[config.mk]
export PLATFORM = ihp-sg13g2
export DESIGN_NAME = compress_line_sequencer
export DESIGN_NICKNAME = d
export VERILOG_FILES = /design/src/rtl/compress_pkg.sv /design/src/rtl/sat_counter.sv /design/src/rtl/compress_line_sequencer.sv
export SDC_FILE = /design/constraint.sdc
export NUM_CORES = 1
export LEC_CHECK = 0
export BUFFER_PORTS_ARGS = -buffer_cell sg13g2_buf_1
export CAP_MARGIN = 5
export CORE_ASPECT_RATIO = 1.5
export CORE_MARGIN = 20
export CORE_UTILIZATION = 45
export CTS_BUF_LIST = sg13g2_buf_16
export DETAILED_ROUTE_END_ITERATION = 7
export GPL_ROUTABILITY_DRIVEN = 0
export GPL_TIMING_DRIVEN = 0
export PLACE_DENSITY = 0.83
export SKIP_CTS_REPAIR_TIMING = 1
export SLEW_MARGIN = 30
export SYNTH_ARGS = -nofsm -noshare
export SYNTH_HDL_FRONTEND = slang
export SYNTH_SLANG_ARGS = --single-unit
[constraint.sdc]
create_clock -name i_clk -period 1.2 [get_ports i_clk]
set_input_delay 0.12 -clock i_clk [delete_from_list [all_inputs] [get_ports i_clk]]
set_output_delay 0.12 -clock i_clk [all_outputs]
set_load 0.05 [all_outputs]
[src/rtl/compress_pkg.sv]
// Shared types and widths for the compressor front-end sequencer.
// A cache line is always exactly two pipeline words.
package compress_pkg;

  localparam int WIDTH      = 64;
  localparam int CACHE_LINE = 2 * WIDTH;
  localparam int TIMER_W    = 4;

  typedef enum logic [2:0] {
    IDLE   = 3'd0,
    FEED0  = 3'd1,
    FEED1  = 3'd2,
    DRAIN  = 3'd3,
    RESULT = 3'd4
  } seq_state_t;

endpackage

[src/rtl/sat_counter.sv]
// Event counter that sticks at all-ones instead of wrapping.
// One increment per cycle when i_inc is high; async active-low clear.
module sat_counter #(
  parameter int CNT_W = 16
) (
  input  logic             i_clk,
  input  logic             i_reset,
  input  logic             i_inc,
  output logic [CNT_W-1:0] o_count
);

  logic [CNT_W-1:0] r_count;

  always_ff @(posedge i_clk or negedge i_reset) begin
    if (!i_reset) begin
      r_count <= '0;
    end else if (i_inc && (r_count != {CNT_W{1'b1}})) begin
      r_count <= r_count + 1'b1;
    end
  end

  assign o_count = r_count;

endmodule

[src/rtl/compress_line_sequencer.sv]
// Splits each accepted cache line into two pipeline words, waits for done/stop (or a drain
// timeout) and posts one registered result per line; keeps saturating line statistics.
module compress_line_sequencer
  import compress_pkg::*;
#(
  parameter int unsigned TIMEOUT = 15,
  parameter int          CNT_W   = 16
) (
  input  logic                  i_clk,
  input  logic                  i_reset,
  input  logic                  i_line_valid,
  input  logic [CACHE_LINE-1:0] i_line,
  output logic                  o_line_ready,
  output logic [WIDTH-1:0]      o_word,
  output logic                  o_word_valid,
  input  logic                  i_stop_flag,
  input  logic                  i_done_flag,
  output logic                  o_res_valid,
  output logic                  o_res_bypass,
  output logic                  o_res_error,
  input  logic                  i_res_ready,
  output logic                  o_busy,
  output logic [CNT_W-1:0]      o_cnt_compressed,
  output logic [CNT_W-1:0]      o_cnt_bypassed
);

  seq_state_t         r_state;
  seq_state_t         w_nxt_state;

  logic [WIDTH-1:0]   r_line_hi;
  logic               r_bypass;
  logic [TIMER_W-1:0] r_timer;

  logic               r_line_ready;
  logic               r_busy;
  logic               r_word_valid;
  logic [WIDTH-1:0]   r_word;
  logic               r_res_valid;
  logic               r_res_bypass;
  logic               r_res_error;

  logic               w_nxt_line_ready;
  logic               w_nxt_busy;
  logic               w_nxt_word_valid;
  logic [WIDTH-1:0]   w_nxt_word;
  logic               w_nxt_res_valid;
  logic               w_nxt_res_bypass;
  logic               w_nxt_res_error;

  logic               w_accept;
  logic               w_flag;
  logic               w_timeout;
  logic               w_res_hs;

  assign w_accept  = (r_state == IDLE) && i_line_valid;
  assign w_flag    = i_done_flag || i_stop_flag;
  assign w_timeout = (r_state == DRAIN) && !w_flag && (r_timer == TIMER_W'(TIMEOUT));
  assign w_res_hs  = (r_state == RESULT) && i_res_ready;

  // State plus all outputs are registered on the same edge so they always agree.
  always_ff @(posedge i_clk or negedge i_reset) begin
    if (!i_reset) begin
      r_state      <= IDLE;
      r_line_ready <= 1'b1;
      r_busy       <= 1'b0;
      r_word_valid <= 1'b0;
      r_word       <= '0;
      r_res_valid  <= 1'b0;
      r_res_bypass <= 1'b0;
      r_res_error  <= 1'b0;
    end else begin
      r_state      <= w_nxt_state;
      r_line_ready <= w_nxt_line_ready;
      r_busy       <= w_nxt_busy;
      r_word_valid <= w_nxt_word_valid;
      r_word       <= w_nxt_word;
      r_res_valid  <= w_nxt_res_valid;
      r_res_bypass <= w_nxt_res_bypass;
      r_res_error  <= w_nxt_res_error;
    end
  end

  always_comb begin
    w_nxt_state = r_state;
    case (r_state)
      IDLE:    if (i_line_valid) w_nxt_state = FEED0;
      FEED0:   w_nxt_state = FEED1;
      FEED1:   w_nxt_state = DRAIN;
      DRAIN:   if (w_flag || w_timeout) w_nxt_state = RESULT;
      RESULT:  if (i_res_ready) w_nxt_state = IDLE;
      default: w_nxt_state = IDLE;
    endcase
  end

  // Low word comes straight from i_line: it is driven on the cycle after acceptance.
  always_comb begin
    w_nxt_line_ready = (w_nxt_state == IDLE);
    w_nxt_busy       = (w_nxt_state != IDLE);
    w_nxt_word_valid = 1'b0;
    w_nxt_word       = '0;
    w_nxt_res_valid  = 1'b0;
    w_nxt_res_bypass = 1'b0;
    w_nxt_res_error  = 1'b0;
    case (w_nxt_state)
      FEED0: begin
        w_nxt_word_valid = 1'b1;
        w_nxt_word       = i_line[WIDTH-1:0];
      end
      FEED1: begin
        w_nxt_word_valid = 1'b1;
        w_nxt_word       = r_line_hi;
      end
      RESULT: begin
        w_nxt_res_valid = 1'b1;
        if (r_state == RESULT) begin
          w_nxt_res_bypass = r_res_bypass;
          w_nxt_res_error  = r_res_error;
        end else begin
          w_nxt_res_bypass = r_bypass || i_stop_flag || w_timeout;
          w_nxt_res_error  = w_timeout;
        end
      end
      default: ;
    endcase
  end

  always_ff @(posedge i_clk or negedge i_reset) begin
    if (!i_reset) begin
      r_line_hi <= '0;
      r_bypass  <= 1'b0;
      r_timer   <= '0;
    end else begin
      if (w_accept) begin
        r_line_hi <= i_line[CACHE_LINE-1:WIDTH];
        r_bypass  <= 1'b0;
      end else if (((r_state == FEED1) || (r_state == DRAIN)) && i_stop_flag) begin
        r_bypass  <= 1'b1;
      end
      if (r_state == FEED1) begin
        r_timer <= '0;
      end else if (r_state == DRAIN) begin
        r_timer <= r_timer + 1'b1;
      end
    end
  end

  sat_counter #(.CNT_W(CNT_W)) u_cnt_compressed (
    .i_clk   (i_clk),
    .i_reset (i_reset),
    .i_inc   (w_res_hs && !r_res_bypass),
    .o_count (o_cnt_compressed)
  );

  sat_counter #(.CNT_W(CNT_W)) u_cnt_bypassed (
    .i_clk   (i_clk),
    .i_reset (i_reset),
    .i_inc   (w_res_hs && r_res_bypass && !r_res_error),
    .o_count (o_cnt_bypassed)
  );

  assign o_line_ready = r_line_ready;
  assign o_busy       = r_busy;
  assign o_word_valid = r_word_valid;
  assign o_word       = r_word;
  assign o_res_valid  = r_res_valid;
  assign o_res_bypass = r_res_bypass;
  assign o_res_error  = r_res_error;

endmodule
; ---- Yosys cells after proc, flatten, opt, wreduce, memory -nomap -nowiden
; Cells that the tools add are included.
[op_classes]
n_eq_ne = 11
add_sub_neg = 3
reduce_logical = 24
mux = 15
[ops]
columns = cell, n
row1 = case mux 64 bit (2 select lines), 1
row2 = "adder 16 x 1 -> 16 bit, second input constant", 2
row3 = "inequality test 16 bit, second input constant", 2
row4 = case mux 3 bit (5 select lines), 1
row5 = logical AND 1 bit, 10
row6 = "== test 3 x 2 -> 1 bit, second input constant", 3
row7 = two-way mux 3 bit, 3
row8 = two-way mux 1 bit, 8
row9 = two-way mux 4 bit, 2
row10 = "== test 3 x 1 -> 1 bit, second input constant", 2
row11 = "== test 3 bit, second input constant", 2
row12 = logical NOT 3 bit, 2
row13 = logical OR 1 bit, 5
row14 = "adder 4 x 1 -> 4 bit, second input constant", 1
row15 = "== test 4 bit, second input constant", 1
row16 = nonzero test 2 bit, 2
row17 = logical NOT 1 bit, 3
row18 = nonzero test 3 bit, 1
row19 = "inequality test 2 bit, second input constant", 1
row20 = OR reduction 2 bit, 1
[word_totals]
register_bits = 174
out_inout_bits = 102
input_bits = 134
wordCells = 66

; ---- Longest topological paths before layout
; Gate-level depths: netlist of run 1.
[logic_depth]
depth_word = 10
ltp_mapped = 8
depth_no_buf = 4

; ---- Modules after synthesis
; From an unflattened synthesis of run 1, not the netlist that was laid out.
[unflattened]
hier_cells = 616
area_unflattened_um2 = 13018.2
[by_module_without_submodules]
columns = mod, seq_area_each_um2, cells_each, instances, area_each_um2
row1 = compress_line_sequencer, 6907.4, 480, 1, 10376.5
row2 = sat_counter, 783.8, 68, 2, 1320.8

; ---- Worst setup path before layout of run 1
; Ideal clock, no wire load.
[synth_path]
path_type = reg2reg
from = reg u_cnt_bypassed.r_count[0] (netlist: u_cnt_bypassed.o_count[0])
to = reg u_cnt_bypassed.r_count[14] (netlist: u_cnt_bypassed.o_count[14])
required_ps = 1078
path_buffers = 2
slack_ps = -86
period_less_slack_ps = 1286
path_stages_with_launch = 7
arrival_ps = 1164
path_cell_list = dfrbpq_1 -> buf_2 -> and3_1 -> and4_1 -> buf_4 -> nand4_1 -> mux2_1
[synth_via]
elab_chain_cells = 2
word_cells_on_any_way = 3
cone_classes = add/sub (1) / eq/ne (1) / reduce/logical (1)
[synth_rtl]
columns = item, line
row1 = from (decl), sat_counter.sv:12  ; logic [CNT_W-1:0] r_count;
row2 = from (signal assigned), sat_counter.sv:18  ; r_count <= r_count + 1'b1;
row3 = "parallel branches: the longest is 2 deep, another holds adder 16 x 1 -> 16 bit", --
; Parallel ways; which one is timed is not known.
; A chain may end at the register's enable or synchronous reset.

; ---- Final worst setup path of run 1
[layout_path]
from = reg r_state[0]
to = reg u_cnt_bypassed.r_count[14] (netlist: u_cnt_bypassed.o_count[14])
[layout_via]
elab_chain_cells = 5
[layout_rtl]
columns = item, line
row1 = from (decl), compress_line_sequencer.sv:27  ; seq_state_t r_state;
row2 = from (signal assigned), compress_line_sequencer.sv:72  ; r_state <= w_nxt_state;
row3 = == test 3 bit, compress_line_sequencer.sv:58  ; assign w_res_hs = (r_state == RESULT) && i_res_ready;
row4 = logical AND 1 bit, compress_line_sequencer.sv:58
row5 = logical AND 1 bit (2 in series), compress_line_sequencer.sv:157  ; .i_inc (w_res_hs && r_res_bypass && !r_res_error),
row6 = logical AND 1 bit, sat_counter.sv:17  ; end else if (i_inc && (r_count != {CNT_W{1'b1}})) begin
; Every way passes these cells.

==> results, run 1 <==
- The run finished, with violations left.
- The checks that failed: fanout limit, setup timing.
- In this run the number of H-tree levels came out at 5.
- The slowest stage of the critical path belongs to the cell sg13g2_dfrbpq_2.
- The worst endpoint data arrival time is ~1400 ps.
- Dividing the final minimum period by the clock period gives 1.01.
- The largest fanout of any net on the critical path is 7.
- The number of well-tap cells placed is 0.
- By instance count, the cell type seen most on the critical path is sg13g2_buf_8.
- The number of iterations in the first detailed-routing pass is 5.
- The initial standard-cell utilization of the core is 0.457.
- Of the total power, the clock network draws 0.319.
- The worst setup slack before clock tree synthesis is -704 ps.
- The tool flagged a number of max-cap violations equal to 0.
- The die extent in x is 178 um.
- Summing all non-filler instances in the final layout gives an area of 18800 um^2.
- The worst hold slack after final layout is 13.5 ps.
- The number of remaining DRC errors is 0.
- The relative contribution of sequential cells to total power is 0.451.
- After synthesis the netlist holds a flip-flop and latch count of 173.
- On the critical path the largest part of the delay comes from simple AND/OR/NAND/NOR gates.
- The total power per unit cell area is 1370 nW/um^2.
- The initial antenna violation count was 0.
- The row count is 54.
- Leaving out fill and tap cells, the most frequent cells in the layout are sg13g2_buf_1, sg13g2_dfrbpq_1, sg13g2_inv_1.
- Clock-pin slew was measured on the worst setup and hold paths at 20 ps.
- Summed over all cells, the static leakage comes to 777 nW.
- The worst-case IR drop observed on VDD is 18800 uV.
- 0 antenna diodes ended up in the layout.
- The die covers 44000 um^2.
- The sum of internal, switching and leakage power is roughly 26 mW.
- The number of buffers and inverters on the critical path is 4.
- The number of port buffers is 235.
- The worst-case headroom to the max-slew limit is 0.893.
- Data on the critical path is required at its endpoint by 1380 ps.
- Clock tree synthesis found a total of 173 sinks.
- The total of fill cells in the finished design is about 1200.
- Setup slack on the critical path of the routed design comes to -14.5 ps.
- The worst clock skew is approximately 23 ps.
- The worst setup path is launched from a flip-flop.
- The number of unique standard cell types used by synthesis is 32.
- The logic gate share of total power is 0.230.
- The count of final hold-check violations was 0.
- The net count after synthesis is 710.
- The final layout contains about 1100 nets.
- The via count of the first global-routing pass is ~5700.
- The top achievable clock speed is 823 MHz.
- The internal power contribution is 19.1 mW.
- The actual transition at the worst max-transition pin is 268 ps.
- The number of warnings printed during yosys synthesis is 1.
- After synthesis, the mean cell area works out to 22.3 um^2.
- Once detail routing completed, the nets flagged for antenna violations numbered 0.
- The largest single stage delay on the critical path is 190 ps.
- For this design the total switching power over the nets is 6.57 mW.
- The worst setup path is of the flip-flop to flip-flop kind.
- Entering global routing, the biggest net connects 17 pins.
- In this run the cell area measured after placement is 15000 um^2.
- The HPWL after detailed placement is 23.3 mm.
- The setup TNS is -25.4 ps.
- The total area inside the core boundary comes to around 28000 um^2.
- The maximum clock path buffer count is 3.
- The share of the Yosys chip area taken by registers is 0.659.
- The insertion delay of the later-clocked pin in the worst-skew pair is 300 ps.
- The TritonCTS buffer count is 49.
- The mean routed wirelength per cell is 32.9 um.
- The area overhead of the layout relative to synthesis is 46.1%.
- Setup violations remaining at the end of the flow were counted as 2.
- The switching power share of the total is 0.256.
- The endpoint kind of the worst setup timing path is a flip-flop.
- The final critical path time including I/O delays and setup is 1210 ps.
- The first-pass GRT wire length is 44.4 mm.
- The clock tree from TritonCTS is done.
- Synthesis produced 576 cells.
- Setup repair after global routing could not meet its margin everywhere.
- The fraction of layout instances using a drive strength above 1 is 0.125.
- The total routed wirelength is around 33 mm.
- The number of vias per cell is 6.04.
- For this block, the via count after detailed routing is 6111.
- For this run, the total global-route usage over all layers was measured as 0.0925.
- Traced cell by cell, the critical path runs through buf_8, nand2b_2, nor3_2, buf_8, buf_1, nand4_1, buf_2, mux2_1.
- The total congestion overflow is 0.
- The tightest min-delay check is of the input pin to flip-flop type.
- The max-fanout violation count came to 1.
- The mapped netlist covers 12900 um^2.
- The final count of pins violating max slew is 0.
- The die boundary height is 247 um.
- The library cell used most frequently in the layout, excluding fill and tap cells, is sg13g2_buf_1.
- After the first detailed-routing iteration, the DRC count stood at 442.
- The tree is rooted in a sg13g2_buf_16.
- During I/O placement, the number of pins put on the boundary was 236.
## flip-flops by register name (all words and copies together), names as in the netlist
name                      flops
o_word                       64
o_line_ready                  1
r_timer                       4
u_cnt_compressed.o_count     16
o_word_valid                  1
r_bypass                      1
r_state                       2
o_res_error                   1
r_line_hi                    64
o_res_valid                   1
o_res_bypass                  1
u_cnt_bypassed.o_count       16
o_busy                        1
## logic make-up (layout without fill, tap and decap cells)
kind of cell              after synthesis  count (layout)  synth area share
buffers and inverters                 113             548            0.0611
DFF                                   173             173             0.659
muxes                                  74              74             0.104
xor gates and xnor gates                9               9            0.0102
and+or+nand+nor                       102             102            0.0805
AOI/OAI and AO/OA                     105             105            0.0844
## worst paths after layout
| check | startpoint | to | slack [ps] | depth (start not counted) |
|---|---|---|---|---|
| min | i_line[86] | r_line_hi[22]$_DFFE_PN0P_ | 10 | 2 |
| max | r_state[0]$_DFF_PN0_ | u_cnt_bypassed.o_count[14]$_DFFE_PN0P_ | -10 | 8 |
| max in group asynchronous | i_reset | r_line_hi[6]$_DFFE_PN0P_ | 160 | 5 |
| min in group asynchronous | i_reset | o_word[8]$_DFF_PN0_ | 220 | 2 |
| max reg2reg | r_state[0]$_DFF_PN0_ | u_cnt_bypassed.o_count[14]$_DFFE_PN0P_ | -10 | 8 |
| min reg2reg | u_cnt_compressed.o_count[7]$_DFFE_PN0P_ | u_cnt_compressed.o_count[7]$_DFFE_PN0P_ | 280 | 1 |
## cell type report
type	count	area [um^2]	share of cell area
flip-flops and latches	173	8500	0.453
multi-input cells	290	3610	0.192
repair buffers	377	3530	0.188
clock buffers	49	2220	0.118
inverters	78	426	0.0227
plain buffers	30	412	0.0219
clock inverters	14	76.2	0.00406
## power by group through the flow
stage                     logic, mW  clock network, mW  registers (mW)
after CTS                      5.39               8.22            11.6
final                          5.90               8.20            11.6
after global routing           6.32               8.51            11.7
after global placement         5.10                  0            11.7
after detailed placement       5.37                  0            11.6
after floorplan                2.14                  0            13.1
## per-stage QoR
step / instances / utilization
6_report: 1011 / 0.668
5_1_grt: 1011 / 0.668
3_3_place_gp: 811 / 0.518
3_5_place_dp: 865 / 0.532
4_1_cts: 928 / 0.614
2_1_floorplan: 576 / -
## Yosys cell counts
| cell | count | share of area |
|---|---|---|
| sg13g2_a21o_1 | 4 | 0.0040 |
| sg13g2_a21oi_1 | 18 | 0.013 |
| sg13g2_a22oi_1 | 66 | 0.056 |
| sg13g2_and2_1 | 10 | 0.0071 |
| sg13g2_and3_1 | 7 | 0.0069 |
| sg13g2_and4_1 | 2 | 0.0023 |
| sg13g2_buf_1 | 11 | 0.0062 |
| sg13g2_buf_2 | 14 | 0.0099 |
| sg13g2_buf_4 | 9 | 0.010 |
| sg13g2_buf_8 | 1 | 0.0018 |
| sg13g2_dfrbpq_1 | 173 | 0.66 |
| sg13g2_inv_1 | 78 | 0.033 |
| sg13g2_mux2_1 | 74 | 0.10 |
| sg13g2_nand2_1 | 14 | 0.0079 |
| sg13g2_nand2_2 | 1 | 0.00085 |
| sg13g2_nand2b_1 | 7 | 0.0049 |
| sg13g2_nand2b_2 | 1 | 0.0011 |
| sg13g2_nand3_1 | 12 | 0.0085 |
| sg13g2_nand3b_1 | 1 | 0.00099 |
| sg13g2_nand4_1 | 10 | 0.0085 |
| sg13g2_nor2_1 | 8 | 0.0045 |
| sg13g2_nor2b_1 | 3 | 0.0021 |
| sg13g2_nor3_1 | 6 | 0.0042 |
| sg13g2_nor3_2 | 3 | 0.0038 |
| sg13g2_nor4_1 | 6 | 0.0051 |
| sg13g2_nor4_2 | 3 | 0.0051 |
| sg13g2_o21ai_1 | 17 | 0.012 |
| sg13g2_or2_1 | 5 | 0.0035 |
| sg13g2_or3_1 | 2 | 0.0020 |
| sg13g2_or4_1 | 1 | 0.0011 |
| sg13g2_xnor2_1 | 5 | 0.0056 |
| sg13g2_xor2_1 | 4 | 0.0045 |
## worst register-to-register path, stage by stage, from the launching register on
cell and delay [ps]:
sg13g2_dfrbpq_2 190, sg13g2_buf_8 80, sg13g2_nand2b_2 140, sg13g2_nor3_2 130
sg13g2_buf_8 110, sg13g2_buf_1 70, sg13g2_nand4_1 120, sg13g2_buf_2 120
sg13g2_mux2_1 130
## routing by layer
| metal | GRT usage | up-vias | routed length (um) |
|---|---|---|---|
| Metal3 | 0.133 | 227 | 13300 |
| Metal2 | 0.244 | 2879 | 18000 |
| Metal1 | - | 3005 | - |
| Metal4 | 0.00567 | 0 | 1950 |
| Metal5 | 0 | - | 0 |
Note: power is estimated with default switching activity, not from simulation.
==> inputs of run 2 (changes only) <==
PLACE_DENSITY = 0.82   (was 0.83)
SYNTH_HIERARCHICAL = 1   (was unset)
==> results, run 2 <==
- The worst setup slack before clock tree synthesis came to -753 ps (-49.6 ps).
- The die area is 44400 um^2 (+1.0%).
- The number of port buffers is 235 (unchanged).
- The number of unique standard cell types used by synthesis is 30 (-6.3%).
- The total congestion overflow was 0 (unchanged).
- The via count of the first global-routing pass is 5838 (+2.5%).
- The clock sink total was 173 (unchanged).
- The cell area after placement is 15200 um^2 (+1.4%).
- The core area was 28200 um^2 (+0.35%).
- The family of cells with the greatest summed delay on the critical path is simple AND/OR/NAND/NOR gates.
- The worst voltage drop across the vdd grid is 12000 uV (-36%).
- The logic gate share of total power is 0.232 (+0.002).
- The startpoint identified for the worst hold timing path is i_line[8].
- The initial antenna violation count is 0 (unchanged).
- The clock share of power came to 0.319 (about the same).
- Counting stages on the worst path, the most repeated cell is sg13g2_nor2_2.
- The insertion delay of the later-clocked pin in the worst-skew pair is 290 ps (about the same).
- The setup-violating endpoint count in the final report is 57 (+55).
- The worst hold path terminates at o_word[8]$_DFF_PN0_.
- The detailed-routed wire length on Metal4 is 1.55 mm (-21%).
- The clock tree from TritonCTS is done.
- The critical path required time is 1370 ps (about the same).
- The flip-flop and latch count after synthesis was 173 (unchanged).
- The cell count of the worst reg-to-reg path came to 7 (-1).
- The total power per unit cell area is 1340 nW/um^2 (-1.7%).
- The final count of pins violating max slew came to 0 (unchanged).
- The die extent in x is 179 um (+0.49%).
- The top achievable clock speed is 673 MHz (-18%).
- The HPWL after detailed placement is 24.0 mm (+3.0%).
- The portion of the post-synthesis area used by sequential elements is 0.651 (-0.00839).
- The number of nets in the layout is 1186 (+4.7%).
- The total of fill cells in the finished design is 1205 (+2.8%).
- The TritonCTS buffer count came to 49 (unchanged).
- The initial standard-cell utilization of the core is 0.461 (+0.00420).
- The worst clock skew is 8.50 ps (-14.4 ps).
- The row count is 54 (unchanged).
- The count of placed standard cells including taps is 912 (+5.4%).
- The net count after synthesis is 750 (+5.6%).
- The mean routed wirelength per cell is 31.0 um (-5.8%).
- The net switching power is 6.57 mW (about the same).
- The number of warnings printed during yosys synthesis is 5 (+4).
- Among all flip-flop cells after synthesis, the most frequent one is sg13g2_dfrbpq_1.
- The count of maximum capacitance violations came to 0 (unchanged).
- The worst-case headroom to the max-slew limit came to 0.843 (-0.0501).
- Walking the worst path, the cells encountered are nor2_2, nand3_1, nor3_2, and4_2, nand4_1, nor2_2, mux2_1.
- The number of antenna cells inserted is 0 (unchanged).
- The fraction of layout instances using a drive strength above 1 came to 0.119 (-0.00516).
- The tightest min-delay check is of the input pin to flip-flop type.
- The library cell used most frequently in the layout, excluding fill and tap cells, is sg13g2_buf_1.
- The largest fanout of any net on the critical path came to 5 (-2).
- The sum of Metal3 wire segment lengths after detailed routing is 12.9 mm (-3.0%).
- The number of vias per cell was 5.79 (-4.3%).
- The max-fanout violation count is 1 (unchanged).
- The clock input transition at the sequential cells of the worst setup and hold paths is 20 ps (about the same).
- The number of H-tree levels is 5 (unchanged).
- The register-to-register setup slack was -290 ps (-270 ps).
- The number of DRC violations after detailed-routing iteration 0 is 346 (-22%).
- The endpoint identified for the worst register-to-register timing path is u_cnt_bypassed/o_count[14]$_DFFE_PN0P_.
- The delay of the slowest cell on the worst path came to 230 ps (+40 ps).
- The post-layout instance count excluding filler cells came to 1063 (+5.1%).
- The number of iterations in the first detailed-routing pass is 4 (-1).
- STA classifies the critical path startpoint as a flip-flop.
- The first-pass GRT wire length was 44.7 mm (+0.70%).
- The number of remaining DRC errors came to 0 (unchanged).
- The sum of internal, switching and leakage power is 25.6 mW (-0.44%).
- The synthesized area per cell is 21.1 um^2 (-5.3%).
- The switching power share of the total is 0.257 (+0.00109).
- The count of final hold-check violations is 0 (unchanged).
- The slowest library cell on the worst path is sg13g2_nand4_1.
- The remaining antenna violation count after routing is 0 (unchanged).
- The post-synthesis instance area is 13000 um^2 (+1.3%).
- The final standard cell area without fillers is 19000 um^2 (+1.3%).
- The worst endpoint data arrival time is 1660 ps (+270 ps).
- In the post-synthesis netlist, the biggest area contributors are sg13g2_dfrbpq_1, sg13g2_mux2_1, sg13g2_nand3_1.
- The number of well-tap cells placed is 0 (unchanged).
- The maximum clock path buffer count is 3 (unchanged).
- The worst register-to-register path begins at r_state[1]$_DFF_PN0_.
- The length of routed wiring on Metal2 was 18.5 mm (+2.7%).
- The global-route usage over all layers is 0.0921 (-0.000329).
- The total routed wirelength is 32.9 mm (-0.96%).
- The die boundary height is 248 um (+0.53%).
- The commonest cells after synthesis are sg13g2_dfrbpq_1, sg13g2_inv_1, sg13g2_nand3_1, sg13g2_mux2_1, sg13g2_o21ai_1.
- The worst setup path is captured at a flip-flop.
- The share of the cycle needed by the critical path after routing was 1.24 (+0.227).
- In the post-synthesis netlist, the cell with the most instances is sg13g2_dfrbpq_1.
- The final critical path time including I/O delays and setup is 1490 ps (+272 ps).
- The actual transition at the worst max-transition pin is 393 ps (+126 ps).
- The run finished, with violations left.
- sg13g2_dfrbpq_1 takes more of the synthesized area than any other cell.
- The setup TNS is -4790 ps (-4760 ps).
- The I/O pin count is 236 (unchanged).
- Setup repair after global routing could not meet its margin everywhere.
- The type of the worst setup path is flip-flop to flip-flop.
- The static leakage is 763 nW (-1.8%).
- The number of cells traversed by the worst hold path came to 3 (+1).
- The tree is rooted in a sg13g2_buf_16.
- The area overhead of the layout relative to synthesis is 46.1% (about the same).
- The relative contribution of sequential cells to total power is 0.449 (-0.002).
- The least setup slack across all paths after layout is -286 ps (-272 ps).
- The total via count after detailed routing is 6151 (+0.65%).
- The cell count after synthesis was 616 (+6.9%).
- The checks that failed: fanout limit, setup timing.
- The internal power contribution was 19.0 mW (-0.59%).
- The top-area cell type share of the netlist area is 0.651 (-0.00839).
- The largest net degree at the start of global routing is 17 (unchanged).
- The number of buffers and inverters on the critical path came to 0 (-4).
- In the layout the commonest cells are sg13g2_buf_1, sg13g2_dfrbpq_1, sg13g2_inv_1.
run 2: layout make-up:
class                           count  area (um^2)  area share
Buffer                             30          327      0.0172
Inverter                           72          394      0.0207
Multi-Input combinational cell    339         3870       0.203
Clock inverter                     13         70.8     0.00372
Sequential cell                   173         8480       0.446
Clock buffer                       49         2220       0.117
Timing Repair Buffer              387         3660       0.192
run 2: cell families after synthesis:
family	share of synthesized area
flops	0.651
simple gates	0.119
buf+inv	0.0567
compound gates	0.0716
mux	0.0948
xor+xnor	0.00669
run 2: layer usage:
layer	share of wire	vias to the layer above	track usage
Metal5	0	-	0
Metal4	0.047	0	0.00442
Metal3	0.39	194	0.130
Metal2	0.56	2820	0.246
Metal1	-	3137	-
run 2: worst min-delay path, delay by kind of cell:
family	cells	cell delay (ps)
buf+inv	2	80
compound gates	1	50
run 2: worst max path at each step:
stage / start / end / slack [ps] / cells after the start
detailed placement: r_state[0]$_DFF_PN0_ / r_line_hi[56]$_DFFE_PN0P_ / -750 / 10
global placement: i_reset / u_cnt_compressed/o_count[8]$_DFFE_PN0P_ / -3140 / 1
CTS: r_state[0]$_DFF_PN0_ / r_line_hi[56]$_DFFE_PN0P_ / -770 / 10
floorplan: r_state[0]$_DFF_PN0_ / u_cnt_compressed/o_count[14]$_DFFE_PN0P_ / -130 / 8
finish: r_state[1]$_DFF_PN0_ / u_cnt_bypassed/o_count[14]$_DFFE_PN0P_ / -290 / 7
global route: r_state[1]$_DFF_PN0_ / u_cnt_bypassed/o_count[14]$_DFFE_PN0P_ / -350 / 7
run 2: power by group through the flow:
stage | sequential [mW] | clock (mW) | combinational, mW
after detailed placement | 11.5 | 0 | 5.44
after CTS | 11.5 | 8.23 | 5.46
after global routing | 11.6 | 8.49 | 6.36
after global placement | 11.6 | 0 | 5.03
after floorplan | 12.9 | 0 | 2.19
final | 11.5 | 8.17 | 5.92
run 2: per-stage QoR:
stage	util	hold slack [ps]
after floorplan	-	217
after global placement	0.522	282
after detailed placement	0.538	288
after CTS	0.619	-21.1
after global routing	0.674	-5.58
final	0.674	12.1
